**config.mk**
```make
export PLATFORM = asap7
export DESIGN_NAME = fb_sp_arbiter_flat
export DESIGN_NICKNAME = d
export VERILOG_FILES = /design/src/rtl/fb_sp_arbiter_pkg.sv /design/src/rtl/fb_sp_arbiter_if.sv /design/src/rtl/fb_sp_arbiter_write_buffer.sv /design/src/rtl/fb_sp_arbiter.sv /design/src/flat_wrapper.sv
export SDC_FILE = /design/constraint.sdc
export NUM_CORES = 1
export LEC_CHECK = 0
export BUFFER_PORTS_ARGS = -buffer_cell BUFx3_ASAP7_75t_R
export CORE_UTILIZATION = 30
export CORNER = BC
export CTS_BUF_LIST = BUFx4_ASAP7_75t_R
export CTS_CLUSTER_DIAMETER = 25
export DETAILED_ROUTE_END_ITERATION = 12
export HOLD_SLACK_MARGIN = 8.0
export PLACE_DENSITY = 0.6
export SYNTH_ARGS = -nofsm -noshare
export SYNTH_HDL_FRONTEND = slang
export SYNTH_HIERARCHICAL = 1
export SYNTH_MINIMUM_KEEP_SIZE = 0
export SYNTH_SLANG_ARGS = --single-unit
export TNS_END_PERCENT = 20
```
**constraint.sdc**
```tcl
# times in ps, capacitances in fF
create_clock -name clk -period 370 [get_ports clk]
set_clock_uncertainty 10 [all_clocks]
set_input_delay 74 -clock clk [delete_from_list [all_inputs] [get_ports clk]]
set_output_delay 74 -clock clk [all_outputs]
set_load 1 [all_outputs]
```
**src/rtl/fb_sp_arbiter_pkg.sv**
```systemverilog
// Shared definitions for the single-port framebuffer arbiter: arbiter states,
// RAM word width and RAM read latency.
package fb_sp_arbiter_pkg;

    localparam int unsigned DATA_WIDTH = 16;
    localparam int unsigned RD_LATENCY = 1;

    typedef enum logic [1:0] {
        ST_RUN        = 2'd0,
        ST_CLEAR_WAIT = 2'd1,
        ST_CLEAR      = 2'd2
    } arb_state_t;

endpackage

```
**src/rtl/fb_sp_arbiter_if.sv**
```systemverilog
// Fragment-pipeline side of the arbiter: read request, read response and
// write request streams.
interface fb_sp_arbiter_if #(
    parameter int unsigned INDEX_WIDTH = 14
);

    logic                                   s_rd_valid;
    logic                                   s_rd_ready;
    logic [INDEX_WIDTH-1:0]                 s_rd_index;
    logic                                   m_rd_valid;
    logic [fb_sp_arbiter_pkg::DATA_WIDTH-1:0] m_rd_data;
    logic                                   s_wr_valid;
    logic                                   s_wr_ready;
    logic [INDEX_WIDTH-1:0]                 s_wr_index;
    logic [fb_sp_arbiter_pkg::DATA_WIDTH-1:0] s_wr_data;

    modport master (
        output s_rd_valid, s_rd_index, s_wr_valid, s_wr_index, s_wr_data,
        input  s_rd_ready, m_rd_valid, m_rd_data, s_wr_ready
    );

    modport slave (
        input  s_rd_valid, s_rd_index, s_wr_valid, s_wr_index, s_wr_data,
        output s_rd_ready, m_rd_valid, m_rd_data, s_wr_ready
    );

endinterface

```
**src/rtl/fb_sp_arbiter_write_buffer.sv**
```systemverilog
// Write-back FIFO in front of the framebuffer RAM, with a per-entry index
// compare against the incoming read address.
module fb_write_buffer
    import fb_sp_arbiter_pkg::*;
#(
    parameter int unsigned INDEX_WIDTH = 14,
    parameter int unsigned DEPTH       = 4,
    localparam int unsigned PTR_W      = $clog2(DEPTH)
) (
    input  logic                   clk,
    input  logic                   resetn,
    input  logic                   push,
    input  logic [INDEX_WIDTH-1:0] push_index,
    input  logic [DATA_WIDTH-1:0]  push_data,
    input  logic                   pop,
    output logic [INDEX_WIDTH-1:0] head_index,
    output logic [DATA_WIDTH-1:0]  head_data,
    output logic [PTR_W:0]         count,
    input  logic [INDEX_WIDTH-1:0] match_index,
    output logic [DEPTH-1:0]       match
);

    logic [INDEX_WIDTH-1:0] idx_mem [DEPTH];
    logic [DATA_WIDTH-1:0]  dat_mem [DEPTH];
    logic [PTR_W-1:0]       wr_ptr;
    logic [PTR_W-1:0]       rd_ptr;

    always_ff @(posedge clk or negedge resetn) begin
        if (!resetn) begin
            wr_ptr <= '0;
            rd_ptr <= '0;
            count  <= '0;
        end else begin
            if (push) wr_ptr <= wr_ptr + 1'b1;
            if (pop)  rd_ptr <= rd_ptr + 1'b1;
            count <= count + {{PTR_W{1'b0}}, push} - {{PTR_W{1'b0}}, pop};
        end
    end

    always_ff @(posedge clk) begin
        if (push) begin
            idx_mem[wr_ptr] <= push_index;
            dat_mem[wr_ptr] <= push_data;
        end
    end

    assign head_index = idx_mem[rd_ptr];
    assign head_data  = dat_mem[rd_ptr];

    // An entry is live when its distance from the head is below the fill count.
    always_comb begin
        match = '0;
        for (int unsigned i = 0; i < DEPTH; i++) begin
            match[i] = ({1'b0, PTR_W'(i) - rd_ptr} < count) && (idx_mem[i] == match_index);
        end
    end

endmodule

```
**src/rtl/fb_sp_arbiter.sv**
```systemverilog
// Single-port framebuffer arbiter: interleaves pipeline reads, buffered
// write-backs and a full-RAM clear onto one RAM port, one operation per cycle.
module fb_sp_arbiter
    import fb_sp_arbiter_pkg::*;
#(
    parameter int unsigned INDEX_WIDTH = 14,
    parameter int unsigned WB_DEPTH    = 4
) (
    input  logic                   clk,
    input  logic                   resetn,
    fb_sp_arbiter_if.slave         fb,
    input  logic                   clear_start,
    input  logic [DATA_WIDTH-1:0]  clear_data,
    output logic                   clear_busy,
    output logic                   idle,
    output logic [INDEX_WIDTH-1:0] mem_addr,
    output logic                   mem_wr_en,
    output logic [DATA_WIDTH-1:0]  mem_wr_data,
    input  logic [DATA_WIDTH-1:0]  mem_rd_data
);

    localparam int unsigned PTR_W = $clog2(WB_DEPTH);

    arb_state_t             state;
    logic [INDEX_WIDTH-1:0] clr_cnt;
    logic [DATA_WIDTH-1:0]  clr_data_q;
    logic [RD_LATENCY-1:0]  rd_pipe;
    logic                   rd_pend;
    logic [DATA_WIDTH-1:0]  rd_hold;

    logic [INDEX_WIDTH-1:0] wb_head_index;
    logic [DATA_WIDTH-1:0]  wb_head_data;
    logic [PTR_W:0]         wb_count;
    logic [WB_DEPTH-1:0]    wb_match;
    logic                   wb_full;
    logic                   wb_empty;
    logic                   hazard;
    logic                   rd_fire;
    logic                   wr_fire;
    logic                   drain;

    fb_write_buffer #(
        .INDEX_WIDTH(INDEX_WIDTH),
        .DEPTH      (WB_DEPTH)
    ) u_wb (
        .clk        (clk),
        .resetn     (resetn),
        .push       (wr_fire),
        .push_index (fb.s_wr_index),
        .push_data  (fb.s_wr_data),
        .pop        (drain),
        .head_index (wb_head_index),
        .head_data  (wb_head_data),
        .count      (wb_count),
        .match_index(fb.s_rd_index),
        .match      (wb_match)
    );

    assign rd_pend = rd_pipe[RD_LATENCY-1];

    // A full buffer blocks reads, so the drain-when-not-reading rule also
    // covers the forced drain and the hazard drain.
    always_comb begin
        wb_full       = (wb_count == (PTR_W+1)'(WB_DEPTH));
        wb_empty      = (wb_count == '0);
        hazard        = |wb_match;
        fb.s_rd_ready = (state == ST_RUN) && !wb_full && !hazard;
        fb.s_wr_ready = (state == ST_RUN) && !wb_full;
        rd_fire       = fb.s_rd_valid && fb.s_rd_ready;
        wr_fire       = fb.s_wr_valid && fb.s_wr_ready;
        unique case (state)
            ST_RUN:        drain = !rd_fire && !wb_empty;
            ST_CLEAR_WAIT: drain = !wb_empty;
            default:       drain = 1'b0;
        endcase
        mem_addr    = '0;
        mem_wr_en   = 1'b0;
        mem_wr_data = '0;
        if (drain) begin
            mem_addr    = wb_head_index;
            mem_wr_en   = 1'b1;
            mem_wr_data = wb_head_data;
        end else if (rd_fire) begin
            mem_addr = fb.s_rd_index;
        end else if (state == ST_CLEAR) begin
            mem_addr    = clr_cnt;
            mem_wr_en   = 1'b1;
            mem_wr_data = clr_data_q;
        end
    end

    always_ff @(posedge clk or negedge resetn) begin
        if (!resetn) begin
            state      <= ST_RUN;
            clr_cnt    <= '0;
            clr_data_q <= '0;
            clear_busy <= 1'b0;
            rd_pipe    <= '0;
            rd_hold    <= '0;
        end else begin
            rd_pipe <= RD_LATENCY'({rd_pipe, rd_fire});
            if (rd_pend) rd_hold <= mem_rd_data;
            unique case (state)
                ST_RUN: begin
                    if (clear_start) begin
                        clr_data_q <= clear_data;
                        clear_busy <= 1'b1;
                        state      <= (wb_empty && !wr_fire) ? ST_CLEAR : ST_CLEAR_WAIT;
                    end
                end
                ST_CLEAR_WAIT: begin
                    if (wb_empty) state <= ST_CLEAR;
                end
                ST_CLEAR: begin
                    clr_cnt <= clr_cnt + 1'b1;
                    if (&clr_cnt) begin
                        state      <= ST_RUN;
                        clear_busy <= 1'b0;
                    end
                end
                default: state <= ST_RUN;
            endcase
        end
    end

    assign fb.m_rd_valid = rd_pend;
    assign fb.m_rd_data  = rd_pend ? mem_rd_data : rd_hold;
    assign idle          = (state == ST_RUN) && wb_empty && !rd_pend;

endmodule

```
**src/flat_wrapper.sv**
```systemverilog
// flat-port wrapper written by rule: the top's interface ports become plain ports
module fb_sp_arbiter_flat import fb_sp_arbiter_pkg::*;
#(
    parameter int unsigned INDEX_WIDTH = 14,
    parameter int unsigned WB_DEPTH    = 4
)
  (clk, resetn, clear_start, clear_data, clear_busy, idle, mem_addr, mem_wr_en, mem_wr_data, mem_rd_data, fb_s_rd_valid, fb_s_rd_index, fb_s_wr_valid, fb_s_wr_index, fb_s_wr_data, fb_s_rd_ready, fb_m_rd_valid, fb_m_rd_data, fb_s_wr_ready);
  fb_sp_arbiter_if #(.INDEX_WIDTH(INDEX_WIDTH)) fb_i ();
  input  logic clk;
  input  logic resetn;
  input  logic clear_start;
  input  logic [DATA_WIDTH-1:0] clear_data;
  output logic clear_busy;
  output logic idle;
  output logic [INDEX_WIDTH-1:0] mem_addr;
  output logic mem_wr_en;
  output logic [DATA_WIDTH-1:0] mem_wr_data;
  input  logic [DATA_WIDTH-1:0] mem_rd_data;
  input wire logic [$bits(fb_i.s_rd_valid)-1:0] fb_s_rd_valid;
  input wire logic [$bits(fb_i.s_rd_index)-1:0] fb_s_rd_index;
  input wire logic [$bits(fb_i.s_wr_valid)-1:0] fb_s_wr_valid;
  input wire logic [$bits(fb_i.s_wr_index)-1:0] fb_s_wr_index;
  input wire logic [$bits(fb_i.s_wr_data)-1:0] fb_s_wr_data;
  output wire logic [$bits(fb_i.s_rd_ready)-1:0] fb_s_rd_ready;
  output wire logic [$bits(fb_i.m_rd_valid)-1:0] fb_m_rd_valid;
  output wire logic [$bits(fb_i.m_rd_data)-1:0] fb_m_rd_data;
  output wire logic [$bits(fb_i.s_wr_ready)-1:0] fb_s_wr_ready;
  assign fb_i.s_rd_valid = fb_s_rd_valid;
  assign fb_i.s_rd_index = fb_s_rd_index;
  assign fb_i.s_wr_valid = fb_s_wr_valid;
  assign fb_i.s_wr_index = fb_s_wr_index;
  assign fb_i.s_wr_data = fb_s_wr_data;
  assign fb_s_rd_ready = fb_i.s_rd_ready;
  assign fb_m_rd_valid = fb_i.m_rd_valid;
  assign fb_m_rd_data = fb_i.m_rd_data;
  assign fb_s_wr_ready = fb_i.s_wr_ready;
  fb_sp_arbiter #(.INDEX_WIDTH(INDEX_WIDTH), .WB_DEPTH(WB_DEPTH)) u_core (.clk(clk), .resetn(resetn), .fb(fb_i), .clear_start(clear_start), .clear_data(clear_data), .clear_busy(clear_busy), .idle(idle), .mem_addr(mem_addr), .mem_wr_en(mem_wr_en), .mem_wr_data(mem_wr_data), .mem_rd_data(mem_rd_data));
endmodule
```
**asap7_excerpts/config.mk**
```make
# From asap7/config.mk (excerpt)
# The design's config.mk overrides what is set with ?=.
export DONT_USE_CELLS          = *x1p*_ASAP7* *xp*_ASAP7*
export DONT_USE_CELLS          += SDF* ICG*
export IO_PLACER_H             ?= M4
export IO_PLACER_V             ?= M5
export PLACE_DENSITY ?= 0.60
export MIN_ROUTING_LAYER       ?= M2
export MIN_CLK_ROUTING_LAYER   ?= M4
export MAX_ROUTING_LAYER       ?= M7
```
**asap7_excerpts/tech.lef**
```lef
# From asap7/lef/asap7_tech_1x_201209.lef (excerpt)
LAYER M1
  TYPE ROUTING ;
  DIRECTION VERTICAL ;
  PITCH 0.036 ;
  WIDTH 0.018 ;
END M1
LAYER M2
  TYPE ROUTING ;
  DIRECTION HORIZONTAL ;
  WIDTH 0.018 ;
  PITCH 0.045 0.036 ;
END M2
LAYER M3
  TYPE ROUTING ;
  DIRECTION VERTICAL ;
  PITCH 0.036 ;
  WIDTH 0.018 ;
END M3
LAYER M4
  TYPE ROUTING ;
  DIRECTION HORIZONTAL ;
  PITCH 0.048 ;
  WIDTH 0.024 ;
END M4
LAYER M5
  TYPE ROUTING ;
  DIRECTION VERTICAL ;
  PITCH 0.048 ;
  WIDTH 0.024 ;
END M5
LAYER M6
  TYPE ROUTING ;
  DIRECTION HORIZONTAL ;
  PITCH 0.064 ;
  WIDTH 0.032 ;
END M6
LAYER M7
  TYPE ROUTING ;
  DIRECTION VERTICAL ;
  PITCH 0.064 ;
  WIDTH 0.032 ;
  TYPE ROUTING ;
  DIRECTION VERTICAL ;
END M7
# From asap7/lef/asap7sc7p5t_28_R_1x_220121a.lef (excerpt)
SITE asap7sc7p5t
  CLASS CORE ;
  SIZE 0.054 BY 0.270 ;
END asap7sc7p5t
```
**asap7_excerpts/setRC.tcl**
```tcl
# From asap7/setRC.tcl (excerpt)
# kohm/um and fF/um, for estimates until the routed wires are extracted.
set_layer_rc -layer M2 -resistance 4.62311E-02 -capacitance 1.84542E-01
set_layer_rc -layer M3 -resistance 3.63251E-02 -capacitance 1.53955E-01
set_layer_rc -layer M4 -resistance 2.03083E-02 -capacitance 1.89434E-01
set_layer_rc -layer M5 -resistance 1.93005E-02 -capacitance 1.71593E-01
set_layer_rc -layer M6 -resistance 1.18619E-02 -capacitance 1.76146E-01
set_layer_rc -layer M7 -resistance 1.25311E-02 -capacitance 1.47030E-01
set_wire_rc -signal -resistance 3.23151E-02 -capacitance 1.73323E-01
set_wire_rc -clock -resistance 5.13971E-02 -capacitance 1.44549E-01
```
**asap7_excerpts/cells.lib**
```liberty
/* Parts of the Liberty data used for synthesis and timing (excerpt, values as in the source).
   Cells: for some kinds of gate, the type with the most total area after synthesis (run 1). It also
   covers part of the worst setup path after layout (run 1). Delay tables are given for some arcs of
   that path, cut to the rows and columns near its slews and loads. Of an arc's conditions, only
   those that set its delay on the path are kept. Further tables are examples, with their first few
   index points only. All files have the units and conditions of the first. Everything else is left
   out. */
/* asap7/lib/NLDM/asap7sc7p5t_AO_RVT_FF_nldm_211120.lib.gz */
library (asap7sc7p5t_AO_RVT_FF_nldm_211120) {
  delay_model : table_lookup;
  capacitive_load_unit (1,ff);
  leakage_power_unit : "1pW";
  time_unit : "1ps";
  voltage_unit : "1V";
  input_threshold_pct_fall : 50;
  input_threshold_pct_rise : 50;
  nom_temperature : 0;
  nom_voltage : 0.77;
  output_threshold_pct_fall : 50;
  output_threshold_pct_rise : 50;
  slew_lower_threshold_pct_fall : 10;
  slew_lower_threshold_pct_rise : 10;
  slew_upper_threshold_pct_fall : 90;
  slew_upper_threshold_pct_rise : 90;
  operating_conditions (PVT_0P77V_0C) {
    process : 1;
    temperature : 0;
    voltage : 0.77;
  }
  lu_table_template (delay_template_7x7_x1) {
    variable_1 : input_net_transition;
    variable_2 : total_output_net_capacitance;
  }
  power_lut_template (power_template_7x7_x1) {
    variable_1 : input_transition_time;
    variable_2 : total_output_net_capacitance;
  }
  cell (AO21x1_ASAP7_75t_R) {
    area : 0.08748;
    leakage_power () {
      value : 82.0151;
    }
    pin (Y) {
      direction : output;
      function : "(A1 * A2) + (B)";
      internal_power () {
        related_pin : "B";
        when : "(!A1 * !A2)";
        rise_power (power_template_7x7_x1) {
          index_1 ("5, 10");
          index_2 ("0.72, 1.44");
          values ( \
            "0.124563, 0.130423", \
            "0.118582, 0.123404" \
          );
        }
      }
    }
    pin (A1) {
      direction : input;
      capacitance : 0.620008;
      rise_capacitance : 0.620008;
      fall_capacitance : 0.611597;
    }
    pin (A2) {
      direction : input;
      capacitance : 0.634173;
      rise_capacitance : 0.634173;
      fall_capacitance : 0.634001;
    }
    pin (B) {
      direction : input;
      capacitance : 0.634463;
      rise_capacitance : 0.626818;
      fall_capacitance : 0.634463;
    }
  }
  cell (AOI211x1_ASAP7_75t_R) {
    area : 0.17496;
    pin (Y) {
      direction : output;
      function : "(!A1 * !B * !C) + (!A2 * !B * !C)";
      timing () {
        related_pin : "B";
        timing_sense : negative_unate;
        timing_type : combinational;
        when : "(!A1 * A2 * !C)";
        cell_rise (delay_template_7x7_x1) {
          index_1 ("10, 20, 40");
          index_2 ("0.72, 1.44, 2.88, 5.76");
          values ( \
            "10.4852, 13.2972, 18.8207, 29.7336", \
            "12.3582, 15.5187, 21.1629, 32.1186", \
            "15.0348, 18.7888, 25.3818, 36.9332" \
          );
        }
      }
    }
    pin (A1) {
      direction : input;
      capacitance : 0.91577;
      rise_capacitance : 0.9071;
      fall_capacitance : 0.91577;
    }
    pin (A2) {
      direction : input;
      capacitance : 0.997;
      rise_capacitance : 0.981187;
      fall_capacitance : 0.997;
    }
    pin (B) {
      direction : input;
      capacitance : 0.975073;
      rise_capacitance : 0.958762;
      fall_capacitance : 0.975073;
    }
    pin (C) {
      direction : input;
      capacitance : 1.05968;
      rise_capacitance : 1.05968;
      fall_capacitance : 1.05803;
    }
  }
}
/* asap7/lib/NLDM/asap7sc7p5t_INVBUF_RVT_FF_nldm_220122.lib.gz */
library (asap7sc7p5t_INVBUF_RVT_FF_nldm_211120) {
  lu_table_template (delay_template_7x7_x1) {
    variable_1 : input_net_transition;
    variable_2 : total_output_net_capacitance;
  }
  cell (BUFx6f_ASAP7_75t_R) {
    area : 0.1458;
    pin (Y) {
      direction : output;
      function : "A";
      timing () {
        related_pin : "A";
        timing_sense : positive_unate;
        timing_type : combinational;
        cell_fall (delay_template_7x7_x1) {
          index_1 ("20, 40");
          index_2 ("11.52, 23.04");
          values ( \
            "20.795, 25.6444", \
            "25.426, 30.38" \
          );
        }
      }
    }
    pin (A) {
      direction : input;
      capacitance : 1.33316;
      rise_capacitance : 1.33316;
      fall_capacitance : 1.32962;
    }
  }
}
/* asap7/lib/NLDM/asap7sc7p5t_SIMPLE_RVT_FF_nldm_211120.lib.gz */
library (asap7sc7p5t_SIMPLE_RVT_FF_nldm_250407) {
  lu_table_template (delay_template_7x7) {
    variable_1 : input_net_transition;
    variable_2 : total_output_net_capacitance;
  }
  cell (AND3x1_ASAP7_75t_R) {
    area : 0.08748;
    pin (Y) {
      direction : output;
      function : "(A * B * C)";
      timing () {
        related_pin : "B";
        timing_sense : positive_unate;
        timing_type : combinational;
        cell_rise (delay_template_7x7) {
          index_1 ("40, 80, 160");
          index_2 ("0.72, 1.44, 2.88");
          values ( \
            "22.2795, 24.9614, 29.5257", \
            "26.2325, 28.9676, 33.5729", \
            "31.7725, 34.6854, 39.4779" \
          );
        }
      }
    }
    pin (A) {
      direction : input;
      capacitance : 0.653322;
      rise_capacitance : 0.652422;
      fall_capacitance : 0.653322;
    }
    pin (B) {
      direction : input;
      capacitance : 0.612447;
      rise_capacitance : 0.612447;
      fall_capacitance : 0.601276;
    }
    pin (C) {
      direction : input;
      capacitance : 0.645417;
      rise_capacitance : 0.645417;
      fall_capacitance : 0.633478;
    }
  }
  cell (NOR2x1_ASAP7_75t_R) {
    area : 0.08748;
    cell_leakage_power : 45.8729;
    leakage_power () {
      value : 45.8729;
    }
    pin (Y) {
      direction : output;
      function : "(!A * !B)";
    }
    pin (A) {
      direction : input;
      capacitance : 1.08944;
      rise_capacitance : 1.05275;
      fall_capacitance : 1.08944;
    }
    pin (B) {
      direction : input;
      capacitance : 1.10419;
      rise_capacitance : 1.10419;
      fall_capacitance : 1.10223;
    }
  }
  cell (XOR2x2_ASAP7_75t_R) {
    area : 0.16038;
    cell_leakage_power : 157.72;
    leakage_power () {
      value : 157.72;
    }
    pin (Y) {
      direction : output;
      function : "(A * !B) + (!A * B)";
    }
    pin (A) {
      direction : input;
      capacitance : 0.995826;
      rise_capacitance : 0.918719;
      fall_capacitance : 0.995826;
    }
    pin (B) {
      direction : input;
      capacitance : 1.08174;
      rise_capacitance : 1.08174;
      fall_capacitance : 1.0752;
    }
  }
}
/* asap7/lib/NLDM/asap7sc7p5t_SEQ_RVT_FF_nldm_220123.lib */
library (asap7sc7p5t_SEQ_RVT_FF_nldm_220123) {
  lu_table_template (delay_template_7x7) {
    variable_1 : input_net_transition;
    variable_2 : total_output_net_capacitance;
  }
  power_lut_template (passive_power_template_7x1) {
    variable_1 : input_transition_time;
  }
  cell (DFFASRHQNx1_ASAP7_75t_R) {
    area : 0.37908;
    pin (QN) {
      direction : output;
      function : "IQN";
      timing () {
        related_pin : "CLK";
        timing_sense : non_unate;
        timing_type : rising_edge;
        cell_rise (delay_template_7x7) {
          index_1 ("20, 40, 80");
          index_2 ("2.88, 5.76, 11.52");
          values ( \
            "50.5411, 60.2201, 76.7139", \
            "54.4694, 64.1477, 80.6348", \
            "59.6159, 69.2883, 85.7843" \
          );
        }
      }
    }
    pin (CLK) {
      direction : input;
      capacitance : 0.503152;
      rise_capacitance : 0.503152;
      fall_capacitance : 0.502958;
    }
    pin (D) {
      direction : input;
      capacitance : 0.623429;
      rise_capacitance : 0.623429;
      fall_capacitance : 0.620511;
    }
    pin (RESETN) {
      direction : input;
      capacitance : 0.802909;
      rise_capacitance : 0.802909;
      fall_capacitance : 0.800303;
    }
    pin (SETN) {
      direction : input;
      capacitance : 1.16446;
      rise_capacitance : 1.16211;
      fall_capacitance : 1.16446;
    }
    ff (IQN,IQNN) {
      clear : "!SETN";
      clocked_on : "CLK";
      next_state : "!D";
      preset : "!RESETN";
    }
  }
  cell (DFFHQNx1_ASAP7_75t_R) {
    area : 0.2916;
    leakage_power () {
      value : 150.698;
    }
    pin (QN) {
      direction : output;
      function : "IQN";
    }
    pin (CLK) {
      direction : input;
      capacitance : 0.52201;
      rise_capacitance : 0.517449;
      fall_capacitance : 0.52201;
      internal_power () {
        when : "(!D * !QN)";
        fall_power (passive_power_template_7x1) {
          index_1 ("5, 10, 20");
          values ( \
            "0.729938, 0.724046, 0.718802" \
          );
        }
      }
    }
    pin (D) {
      direction : input;
      capacitance : 0.62135;
      rise_capacitance : 0.62135;
      fall_capacitance : 0.619256;
    }
    ff (IQN,IQNN) {
      clocked_on : "CLK";
      next_state : "!D";
    }
  }
}
```
The excerpt's cells in the synthesized netlist (run 1)
{"lib_cell": "DFFHQNx1", "n": 120, "area_um2": 34.992}
{"lib_cell": "DFFASRHQNx1", "n": 57, "area_um2": 21.608}
{"lib_cell": "AO21x1", "n": 168, "area_um2": 14.697}
{"lib_cell": "NOR2x1", "n": 147, "area_um2": 12.860}
{"lib_cell": "XOR2x2", "n": 37, "area_um2": 5.934}
{"lib_cell": "BUFx6f", "n": 16, "area_um2": 2.333}
{"lib_cell": "AND3x1", "n": 6, "area_um2": 0.525}
{"lib_cell": "AOI211x1", "n": 3, "area_um2": 0.525}
{"lib_cell": "other types (31)", "n": 409, "area_um2": 40.882}
{"lib_cell": "all cells", "n": 963, "area_um2": 134.355}

Slew, load and delay along the final worst setup path (run 1)
Loads are pin plus wire capacitance. Wire resistance can move a delay away from a plain table lookup.
{"block": "layout_launch", "kind": "reg-to-output", "launch_clk_at_ps": 60.4}
{"lib_cell": "DFFASRHQNx1", "pins": "CLK -> QN", "edges": "rise -> rise", "wire_delay_in_ps": 0.0, "input_slew_ps": 23.8, "load_cap_fF": 5.20, "arc_delay_ps": 58.7}
{"lib_cell": "AND3x1", "pins": "B -> Y", "edges": "rise -> rise", "wire_delay_in_ps": 0.7, "input_slew_ps": 42.2, "load_cap_fF": 0.84, "arc_delay_ps": 22.9}
{"lib_cell": "OR4x1", "pins": "C -> Y", "edges": "rise -> rise", "wire_delay_in_ps": 0.1, "input_slew_ps": 10.3, "load_cap_fF": 1.58, "arc_delay_ps": 15.0}
{"lib_cell": "NOR2x1", "pins": "B -> Y", "edges": "rise -> fall", "wire_delay_in_ps": 0.3, "input_slew_ps": 12.3, "load_cap_fF": 0.51, "arc_delay_ps": 6.9}
{"lib_cell": "OA211x2", "pins": "C -> Y", "edges": "fall -> fall", "wire_delay_in_ps": 0.0, "input_slew_ps": 8.3, "load_cap_fF": 0.69, "arc_delay_ps": 26.6}
{"lib_cell": "OR4x1", "pins": "B -> Y", "edges": "fall -> fall", "wire_delay_in_ps": 0.0, "input_slew_ps": 9.2, "load_cap_fF": 1.77, "arc_delay_ps": 28.4}
{"lib_cell": "AOI211x1", "pins": "B -> Y", "edges": "fall -> rise", "wire_delay_in_ps": 0.4, "input_slew_ps": 15.8, "load_cap_fF": 1.82, "arc_delay_ps": 16.0}
{"lib_cell": "AOI211x1", "pins": "A1 -> Y", "edges": "rise -> fall", "wire_delay_in_ps": 0.2, "input_slew_ps": 24.6, "load_cap_fF": 2.16, "arc_delay_ps": 20.8}
{"lib_cell": "BUFx6f", "pins": "A -> Y", "edges": "fall -> fall", "wire_delay_in_ps": 0.1, "input_slew_ps": 30.1, "load_cap_fF": 19.91, "arc_delay_ps": 24.0}
{"lib_cell": "AO32x1", "pins": "B2 -> Y", "edges": "fall -> fall", "wire_delay_in_ps": 5.9, "input_slew_ps": 29.5, "load_cap_fF": 0.90, "arc_delay_ps": 28.9}
{"lib_cell": "BUFx3", "pins": "A -> Y", "edges": "fall -> fall", "wire_delay_in_ps": 0.1, "input_slew_ps": 9.7, "load_cap_fF": 1.18, "arc_delay_ps": 13.4}
{"block": "layout_path_end", "arrival_time_ps": 329.7, "required_time_ps": 286.0, "slack_ps": -43.7}

==> results of run 1 <==
## timing repair
action                                  4_1_cts  5_1_grt
endpoints found under the setup margin       31       31
setup buffers                                 4        1
resized for setup                             3        0
hold buffers                                  0       14
pin swaps                                     8       14
endpoints found under the hold margin         0       16
## flip-flops by register name, indices dropped and copies added (netlist names)
| name | cells |
|---|---|
| u_core/clear_busy | 1 |
| u_core/u_wb/idx_mem | 56 |
| u_core/u_wb/rd_ptr | 2 |
| u_core/state | 2 |
| u_core/u_wb/wr_ptr | 2 |
| u_core/rd_hold | 16 |
| u_core/fb.m_rd_valid | 1 |
| u_core/u_wb/count | 3 |
| u_core/clr_data_q | 16 |
| u_core/clr_cnt | 14 |
| u_core/u_wb/dat_mem | 64 |
## worst paths after layout
kind | slack [ps] | end | start
worst max-delay path | -44 | mem_wr_data[14] | u_core/u_wb/count[1]$_DFF_PN0_
worst min-delay path | 14 | u_core/clr_data_q[7]$_DFFE_PN0P_ | clear_data[7]
worst max register to register | 26 | u_core/u_wb/count[2]$_DFF_PN0_ | u_core/u_wb/rd_ptr[1]$_DFFE_PN0P_
worst min register to register | 27 | u_core/rd_hold[11]$_DFF_PN0_ | u_core/rd_hold[11]$_DFF_PN0_
max in group asynchronous | 269 | u_core/clr_data_q[15]$_DFFE_PN0P_ | resetn
min in group asynchronous | 19 | u_core/clr_cnt[5]$_DFFE_PN0P_ | resetn
## synthesized netlist by cell type (all sizes together)
cell,number
OR3,6
AO32,17
AO222,4
OR5,5
AOI21,3
AO221,12
DFFASRHQN,57
NOR2,147
DFFHQN,120
INV,65
OAI21,35
AND3,6
AOI211,3
AND4,10
TIEHI,2
OA211,31
XNOR2,34
AND5,2
XOR2,41
OR2,30
AOI221,1
OA21,18
BUF,68
AND2,11
OR4,13
AO21,168
FA,1
NAND2,53
## power groups by stage
stage          logic, uW  clock network [uW]  registers [uW]
3_5_place_dp        2370                   0            1700
5_1_grt             2500                 489            1690
3_3_place_gp        2350                   0            1700
2_1_floorplan       1910                   0            1650
6_report            2390                 458            1670
4_1_cts             2390                 468            1670
## kinds of logic (layout without fill, tap and decap cells)
kind of cell             count (synthesis)  in the layout
flip-flops                             177            177
adder cells (fa/ha/maj)                  1              1
other                                    2             57
buffers and inverters                  133            285
AO/OA/AOI/OAI                          292            292
AND/OR/NAND/NOR                        283            283
XOR/XNOR                                75             75
## per-layer routing
layer | vias up | global-route usage (%)
M4 | 88 | 2.77
M3 | 465 | 12.8
M7 | - | 0
M6 | 0 | 0
M2 | 5121 | 17.0
M1 | 3562 | -
M5 | 2 | 2.24
## worst max-delay path, cell delays in order, from the launching register on
cell and delay [ps]:
DFFASRHQNx1 59, AND3x1 23, OR4x1 15, NOR2x1 7
OA211x2 27, OR4x1 28, AOI211x1 16, AOI211x1 21
BUFx6f 24, AO32x1 29, BUFx3 13
## final cells by class
class | instances | area share [%]
Sequential cell | 177 | 36.2
Tie cell | 57 | 1.60
Clock inverter | 15 | 2.00
Clock buffer | 17 | 1.11
Multi-Input combinational cell | 651 | 43.6
Tap cell | 156 | 2.91
Inverter | 65 | 1.85
Timing Repair Buffer | 188 | 10.7
## layout by cell type, fill, tap and decap left out, drive strengths merged
cell,instances
AND4,10
CKINVDC,7
AND3,6
OAI21,35
OR2,30
NOR2,147
AO222,4
OR4,13
AOI21,3
AOI211,3
OA21,18
DFFASRHQN,57
AO32,17
TIEHI,57
XOR2,41
AND2,11
OR5,5
AND5,2
OR3,6
BUF,205
DFFHQN,120
XNOR2,34
FA,1
OA211,31
NAND2,53
AO221,12
AO21,168
INV,73
AOI221,1
## metrics by stage
| step | worst slack [ps] | std cells | total power [uW] |
|---|---|---|---|
| floorplan | 3.89 | 1018 | 3560 |
| global placement | -21.1 | 1275 | 4050 |
| detailed placement | -21.9 | 1275 | 4070 |
| CTS | -49.0 | 1311 | 4530 |
| global route | -59.3 | 1326 | 4680 |
| finish | -43.7 | 1326 | 4510 |
==> metrics.cfg, run 1 <==
[outcome]
status = finished, violations left
violations = negative setup slack

[drt]
avgRoutedWirePerCell_microns = 2.35
m2_length_mm = 1.32
detail_route.first_pass.iterations = 4
antenna_left = 0
drt_iter0_drc = 225
vias = 9238
wl_mm = 3.11
m4WireLength_microns = 287
viasPerCell = 6.97
wl_m3_mm = 1.39
drc = 0

[finish]
multi_input_area_sq_um = 68.1
area_delta_synth_final_pct = 16.3
nets = 1239
seqCellArea_sq_um = 56.6
fin_area_sq_um = 156
nFillCells = 2084
fin_util_pct = 35.1
drive_gt1_share_pct = 34.3
diodes = 0

[floorplanning]
initial_core_util_pct = 30.2
coreArea_sq_um = 445
fp.dieH_microns = 23.2
rows = 78
boundaryPins = 133
die-area_sq_um = 536
fp.dieW_microns = 23.2

[cts]
cts_tree = built
cts_buffers = 17
cts-root-buf = BUFx4
clkSlewWorstSetupHoldPaths_ps = 24
cts.sinks = 177
clkLatencyLatePin_ps = 61
cts.path.max_buffers = 2
htree_levels = 4

[power]
p_sw_uw = 1640
p_leak_uw = 0.0881
irDropWorstVdd_mv = 7.66
pwr-share-seq_pct = 36.9
power.density_nw_per_um2 = 28900
power_frac_comb_pct = 52.9
p_sw_share_pct = 36.3
clockPowerShare_pct = 10.1
p_int_uw = 2870

[global_route]
grt_pass1_wl_mm = 4.69
grt_overflow = 0
grt_max_degree = 77
grt_pass1_vias = 8155
grt_use_total_pct = 7.05

[synthesis]
avgSynthCellArea_sq_um = 0.140
synth_cell_types = 39
synthXorXnorAreaFrac_pct = 9.03
yosys_register_bits = 177
synth_area_sq_um = 134
seq_area_frac_synth_pct = 42.1
synth_area_leaders = DFFHQNx1 (26%), DFFASRHQNx1 (16%), AO21x1 (11%), NOR2x1 (9.6%), XOR2x2 (4.4%)
synth_warnings = 34
yosys.area.top_type_share_pct = 26.0
synthSimpleGateAreaFrac_pct = 19.2
synthCells = 963
synth_comb_area_leader = compound AO/OA/AOI/OAI gates
synth_fa_ha_area_share_pct = 0.152
synth_compound_area_share_pct = 22.2
yosysTopAreaCell = DFFHQNx1

[placement]
dp_hpwl_mm = 2.30
port_buffers = 132
place_congestion = 0.591
placed_area_sq_um = 150

[worst_setup_path]
r2r_cells = 14
path_max_fanout = 26
worst-setup-path-type = flop to output pin
startpoint_type = flop
cp.required_ps = 286
crit_path_end_kind = output pin
arrival_ps = 330

[timing]
finalCriticalPeriod_ps = 414
setup_viol = 31
slew_headroom_pct = 37.3
setup-tns-final_ps = -1279
fmax_mhz = 2420
hold_violations = 0
fin_ws_ps = -43.7
grt_setup_unrepaired = true
period_share_pct = 112
worstMarginPinSlew_ps = 201
slew_violations = 0
whs_ps = 13.7

[worst_hold_path]
hold_depth = 2
hp-class = input pin to flop

[job]
drv_cap = 0

(Power assumes the default switching activity.)
==> run 2: changes to the inputs <==
Settings changed: CTS_CLUSTER_DIAMETER 25 to not set, SKIP_LAST_GASP set to 1.
==> run 2 against run 1 <==
  * The run still ends with negative setup slack unresolved
  * Count of clock-buffer cells in the layout unchanged
  * Clock power about the same
  * Maximum frequency about the same
  * Design area unchanged
==> metrics.cfg, run 2 (synthesis results as in run 1) <==
[outcome]
status = finished, violations left
violations = negative setup slack

[finish]
area_delta_synth_final_pct = 16.3
layout_commonest_cell = AO21x1
final_cell_mix = AO21x1 (168), BUFx3 (165), NOR2x1 (147), DFFHQNx1 (120), INVx1 (62)
nFillCells = 2084
drive_gt1_share_pct = 34.3
diodes = 0
regMostFlops = u_core/u_wb/dat_mem
nets = 1239
largest_register_ffs = 64
top_regs = u_core/u_wb/dat_mem: 64 flops, u_core/u_wb/idx_mem: 56 flops

[timing]
worstMarginPinSlew_ps = 203
slew_violations = 0
period_share_pct = 112
fin_ws_ps = -43.9
finalCriticalPeriod_ps = 414
grt_setup_unrepaired = true
hold_violations = 0
setup_viol = 31
fmax_mhz = 2420
slew_headroom_pct = 36.6

[job]
drv_cap = 0

[power]
p_leak_uw = 0.0880
p_total_uw = 4510
irDropWorstVdd_mv = 7.68
power.density_nw_per_um2 = 28900

[floorplanning]
fp.dieH_microns = 23.2
boundaryPins = 133
rows = 78
die-area_sq_um = 536
coreArea_sq_um = 445
initial_core_util_pct = 30.2
fp.dieW_microns = 23.2

[drt]
detail_route.first_pass.iterations = 4
antenna_left = 0
avgRoutedWirePerCell_microns = 2.35
wl_mm = 3.12
drt_iter0_drc = 222
vias = 9267
viasPerCell = 6.99
drc = 0

[global_route]
grt_use_total_pct = 7.05
grt_pass1_vias = 8154
grt_pass1_wl_mm = 4.69
grt_max_degree = 77
grt_overflow = 0

[cts]
cts_buffers = 17
cts_tree = built
cts-root-buf = BUFx4
htree_levels = 4
clkLatencyLatePin_ps = 60
cts.sinks = 177
cts.path.max_buffers = 2
clkSlewWorstSetupHoldPaths_ps = 24

[worst_setup_path]
cp.required_ps = 286
crit_path_end_kind = output pin
startpoint_type = flop
arrival_ps = 330
worst-setup-path-type = flop to output pin
path_max_fanout = 26

[placement]
place_congestion = 0.591
pre_cts_slack_ps = -21.9
port_buffers = 132
dp_hpwl_mm = 2.30

[worst_hold_path]
hp-class = input pin to flop

## run 2: power by group
part / switching [uW] / internal (uW) / leakage [uW]
Sequential: 343 / 1320 / 0.0249
Combinational: 988 / 1400 / 0.0605
Clock: 309 / 149 / 0.00270
Total: 1640 / 2870 / 0.0880
## run 2: worst paths after layout
check	start	to	depth (start not counted)	slack (ps)
min reg2reg	u_core/rd_hold[11]$_DFF_PN0_	u_core/rd_hold[11]$_DFF_PN0_	1	27
min	clear_data[7]	u_core/clr_data_q[7]$_DFFE_PN0P_	2	14
max	u_core/u_wb/count[1]$_DFF_PN0_	mem_wr_data[14]	10	-44
min in group asynchronous	resetn	u_core/clr_cnt[5]$_DFFE_PN0P_	2	19
max in group asynchronous	resetn	u_core/clr_data_q[15]$_DFFE_PN0P_	2	269
max reg2reg	u_core/u_wb/rd_ptr[0]$_DFFE_PN0P_	u_core/u_wb/count[2]$_DFF_PN0_	13	25
## run 2: timing repair
item | 4_1_cts | 5_1_grt
resized for setup | 3 | 0
hold buffers | 0 | 14
pin swaps | 0 | 1
endpoints found under the setup margin | 31 | 31
hold endpoints to repair | 0 | 16
setup buffers | 4 | 1
## run 2: worst max-delay path: stages (launching register included)
cell         delay [ps]
DFFASRHQNx1          59
AND3x1               23
OR4x1                15
NOR2x1                7
OA211x2              27
OR4x1                28
AOI211x1             16
AOI211x1             21
BUFx6f               25
AO32x1               28
BUFx3                13
## run 2: final cells by class
type	count	area [sq um]	share of cell area, %
Timing Repair Buffer	188	16.8	10.7
Multi-Input combinational cell	651	68.1	43.6
Tie cell	57	2.49	1.60
Inverter	65	2.89	1.85
Sequential cell	177	56.6	36.2
Clock inverter	15	3.12	2.00
Clock buffer	17	1.74	1.11
Tap cell	156	4.55	2.91
## run 2: through the flow
step | util (%) | std cells | hold slack [ps] | TNS (ps) | area, sq um
CTS | 34.9 | 1311 | 8.17 | -1460 | 155
global route | 35.1 | 1326 | 8.09 | -1766 | 156
floorplan | - | 1018 | 26.9 | 0 | 137
detailed placement | 33.7 | 1275 | 26.8 | -500 | 150
finish | 35.1 | 1326 | 13.6 | -1285 | 156
global placement | 33.7 | 1275 | 26.5 | -447 | 150
## run 2: routing by layer
metal  vias up  share of wire [%]  wire length (microns)  track usage [%]
M7           -                  0                      0                0
M3         468                 45                   1390             12.8
M5           2                3.5                    109             2.24
M6           0                  0                      0                0
M4          82                9.1                    282             2.75
M2        5153                 43                   1330             17.0
M1        3562                  -                      -                -
==> run 3: changes to the inputs <==
Settings changed: ABC_AREA set to 1.
==> run 3 against run 2 <==
  * The run still ends with negative setup slack unresolved
  * Die area increased by 8.3%
  * Power increased by 5.8%
  * Routed wire length increased by 16%
  * Non-clock buffer count increased by 31
  * Utilization increased by 0.66 points
  * Flip-flop and latch count unchanged
  * Via count increased by 10%
  * Sequential share of layout area decreased by 3.4 points
  * Clock power decreased by 2%
  * Area after synthesis increased by 9.1%
  * Count of clock-buffer cells in the layout unchanged
  * Combinational power increased by 15%
  * Critical path type unchanged
  * Largest cell class unchanged
==> metrics.cfg, run 3 <==
[finish]
top_regs = u_core/u_wb/dat_mem: 64 flops, u_core/u_wb/idx_mem: 56 flops
regMostFlops = u_core/u_wb/dat_mem
area_delta_synth_final_pct = 17.7
multi_input_area_sq_um = 80.8
layout_commonest_cell = NAND2x1
fin_area_sq_um = 172
largest_register_ffs = 64
final_cell_mix = NAND2x1 (242), BUFx3 (158), OA21x2 (137), DFFHQNx1 (120), NOR2x1 (75)
drive_gt1_share_pct = 38.9
seqCellArea_sq_um = 56.6
nets = 1385
stdcell_count = 1478
nFillCells = 2253
diodes = 0

[synthesis]
synth_cell_types = 37
yosys.area.top_type_share_pct = 23.9
yosys-top-cells-count = NAND2x1 (242), OA21x2 (137), DFFHQNx1 (120)
synthFlopType = DFFHQNx1
synthCells = 1082
yosysMostFrequentCell = NAND2x1
avgSynthCellArea_sq_um = 0.135
yosys_register_bits = 177
async_flop_share_pct = 32.2
synth_warnings = 34
synth_area_sq_um = 147
yosysTopAreaCell = DFFHQNx1
synth_area_leaders = DFFHQNx1 (24%), DFFASRHQNx1 (15%), NAND2x1 (14%), OA21x2 (9.5%), NOR2x1 (4.5%)
seq_area_frac_synth_pct = 38.6

[job]
drv_cap = 0

[cts]
clkLatencyLatePin_ps = 64
htree_levels = 4
cts.path.max_buffers = 2
cts-root-buf = BUFx4
cts.sinks = 177
cts_tree = built
cts_buffers = 17
clkSlewWorstSetupHoldPaths_ps = 26

[timing]
worstMarginPinSlew_ps = 171
whs_ps = 14.4
fmax_mhz = 2480
fin_ws_ps = -34.0
hold_violations = 0
setup_viol = 31
grt_setup_unrepaired = true
slew_violations = 0
slew_headroom_pct = 46.7
period_share_pct = 109
finalCriticalPeriod_ps = 404

[floorplanning]
fp.dieW_microns = 24.1
coreArea_sq_um = 482
initial_core_util_pct = 30.4
fp.dieH_microns = 24.1
rows = 81
die-area_sq_um = 581
boundaryPins = 133

[drt]
detail_route.first_pass.iterations = 4
wl_mm = 3.62
antenna_left = 0
drt_iter0_drc = 174
viasPerCell = 6.91
vias = 10200
drc = 0
avgRoutedWirePerCell_microns = 2.45

[power]
power_frac_comb_pct = 57.8
p_sw_share_pct = 40.5
p_int_uw = 2840
p_sw_uw = 1940
pwr-share-seq_pct = 32.8
clockPowerShare_pct = 9.4
irDropWorstVdd_mv = 10.6
p_leak_uw = 0.104
power.density_nw_per_um2 = 27700

[placement]
place_inst = 1392
placed_area_sq_um = 162
dp_hpwl_mm = 2.61
port_buffers = 132
place_congestion = 0.559

[global_route]
grt_use_total_pct = 7.56
grt_pass1_vias = 9127
grt_overflow = 0
grt_pass1_wl_mm = 5.35
grt_max_degree = 90

[worst_setup_path]
arrival_ps = 320
path_cells = BUFx6f, BUFx12f, XOR2x2, NAND2x1, NAND3x1, NOR3x1, NOR2x1, AND2x4, NAND3x2, BUFx12f, NAND3x1, OAI21x1, BUFx3
cp_top_family = simple AND/OR/NAND/NOR gates
max_stage_delay_ps = 49
cp.required_ps = 286
slowest_stage = DFFASRHQNx1
startpoint_type = flop
worst-setup-path-type = flop to output pin
path_buf_inv = 4
crit_path_end_kind = output pin
path_max_fanout = 8

[worst_hold_path]
hp-class = input pin to flop

[outcome]
status = finished, violations left
violations = negative setup slack

==> run 3: changes by cell type in the layout (fill, tap and decap cells not counted), sizes merged, moves of 11 or more <==
cell and change:
NAND2 +194, OA21 +119, AO21 -117, NOR2 -71, NAND3 +41, AND3 +35, BUF +31, OA211 -31
OR2 -29, AOI21 +19, AO32 +13, OR4 -13, AO221 -12, XNOR2 -11
==> run 3: timing repair <==
action / CTS / global route
hold endpoints to repair: 31 / 21
pin swaps: 1 / 8
setup buffers: 6 / 2
gates cloned: 2 / 2
setup endpoints to repair: 32 / 31
hold buffers: 31 / 10
resized for setup: 9 / 6
==> run 3: stage by stage <==
| stage | setup TNS (ps) | power [uW] | util, % | setup WS, ps |
|---|---|---|---|---|
| 5_1_grt | -1440 | 4950 | 35.8 | -49.8 |
| 2_1_floorplan | 0 | 3690 | - | 34.2 |
| 3_5_place_dp | 0 | 4250 | 33.7 | 7.50 |
| 4_1_cts | -1181 | 4740 | 35.3 | -40.3 |
| 6_report | -961 | 4770 | 35.8 | -34.0 |
| 3_3_place_gp | 0 | 4240 | 33.7 | 7.78 |
==> run 3: cell families after synthesis <==
group | count (synthesis) | synth area share (%)
flip-flops | 177 | 38.6
adder cells (fa/ha/maj) | 1 | 0.139
AND/OR/NAND/NOR | 429 | 28.2
AO/OA/AOI/OAI | 273 | 19.8
other | 2 | 0.0597
buffers and inverters | 140 | 6.60
XOR/XNOR | 60 | 6.57
==> run 3: final timing paths <==
kind / from / end / slack [ps] / cells past startpoint
max reg2reg: u_core/u_wb/rd_ptr[1]$_DFFE_PN0P_ / u_core/u_wb/count[2]$_DFF_PN0_ / 26 / 16
max: u_core/u_wb/rd_ptr[1]$_DFFE_PN0P_ / mem_wr_data[10] / -34 / 13
min reg2reg: u_core/clear_busy$_DFFE_PN0P_ / u_core/clear_busy$_DFFE_PN0P_ / 28 / 1
max in group asynchronous: resetn / u_core/clr_data_q[9]$_DFFE_PN0P_ / 279 / 2
min: fb_s_wr_index[9] / u_core/u_wb/idx_mem[3][9]$_DFFE_PP_ / 14 / 2
min in group asynchronous: resetn / u_core/clr_cnt[5]$_DFFE_PN0P_ / 24 / 2
==> run 3: power by group through the flow <==
stage / combinational, uW / clock (uW) / sequential [uW]
finish: 2760 / 451 / 1560
global route: 2890 / 483 / 1580
CTS: 2720 / 460 / 1560
detailed placement: 2640 / 0 / 1610
global placement: 2630 / 0 / 1610
floorplan: 2150 / 0 / 1550
==> run 3: per-layer routing <==
| layer | share of wire, % | wire length, microns | vias up | global-route usage (%) |
|---|---|---|---|---|
| M2 | 41 | 1490 | 5714 | 17.1 |
| M4 | 6.9 | 251 | 111 | 2.78 |
| M3 | 47 | 1720 | 460 | 14.6 |
| M6 | 0 | 0 | 0 | 0 |
| M1 | - | - | 3923 | - |
| M7 | 0 | 0 | - | 0 |
| M5 | 4.4 | 158 | 2 | 2.80 |
==> run 3: final cells by class <==
cell class	instances	area share, %
tie cells	57	1.45
well taps	162	2.74
multi-input cells	763	46.8
flip-flops and latches	177	32.8
repair buffers	219	11.7
inverters	68	1.84
clock buffers	17	1.01
clock inverters	15	1.61
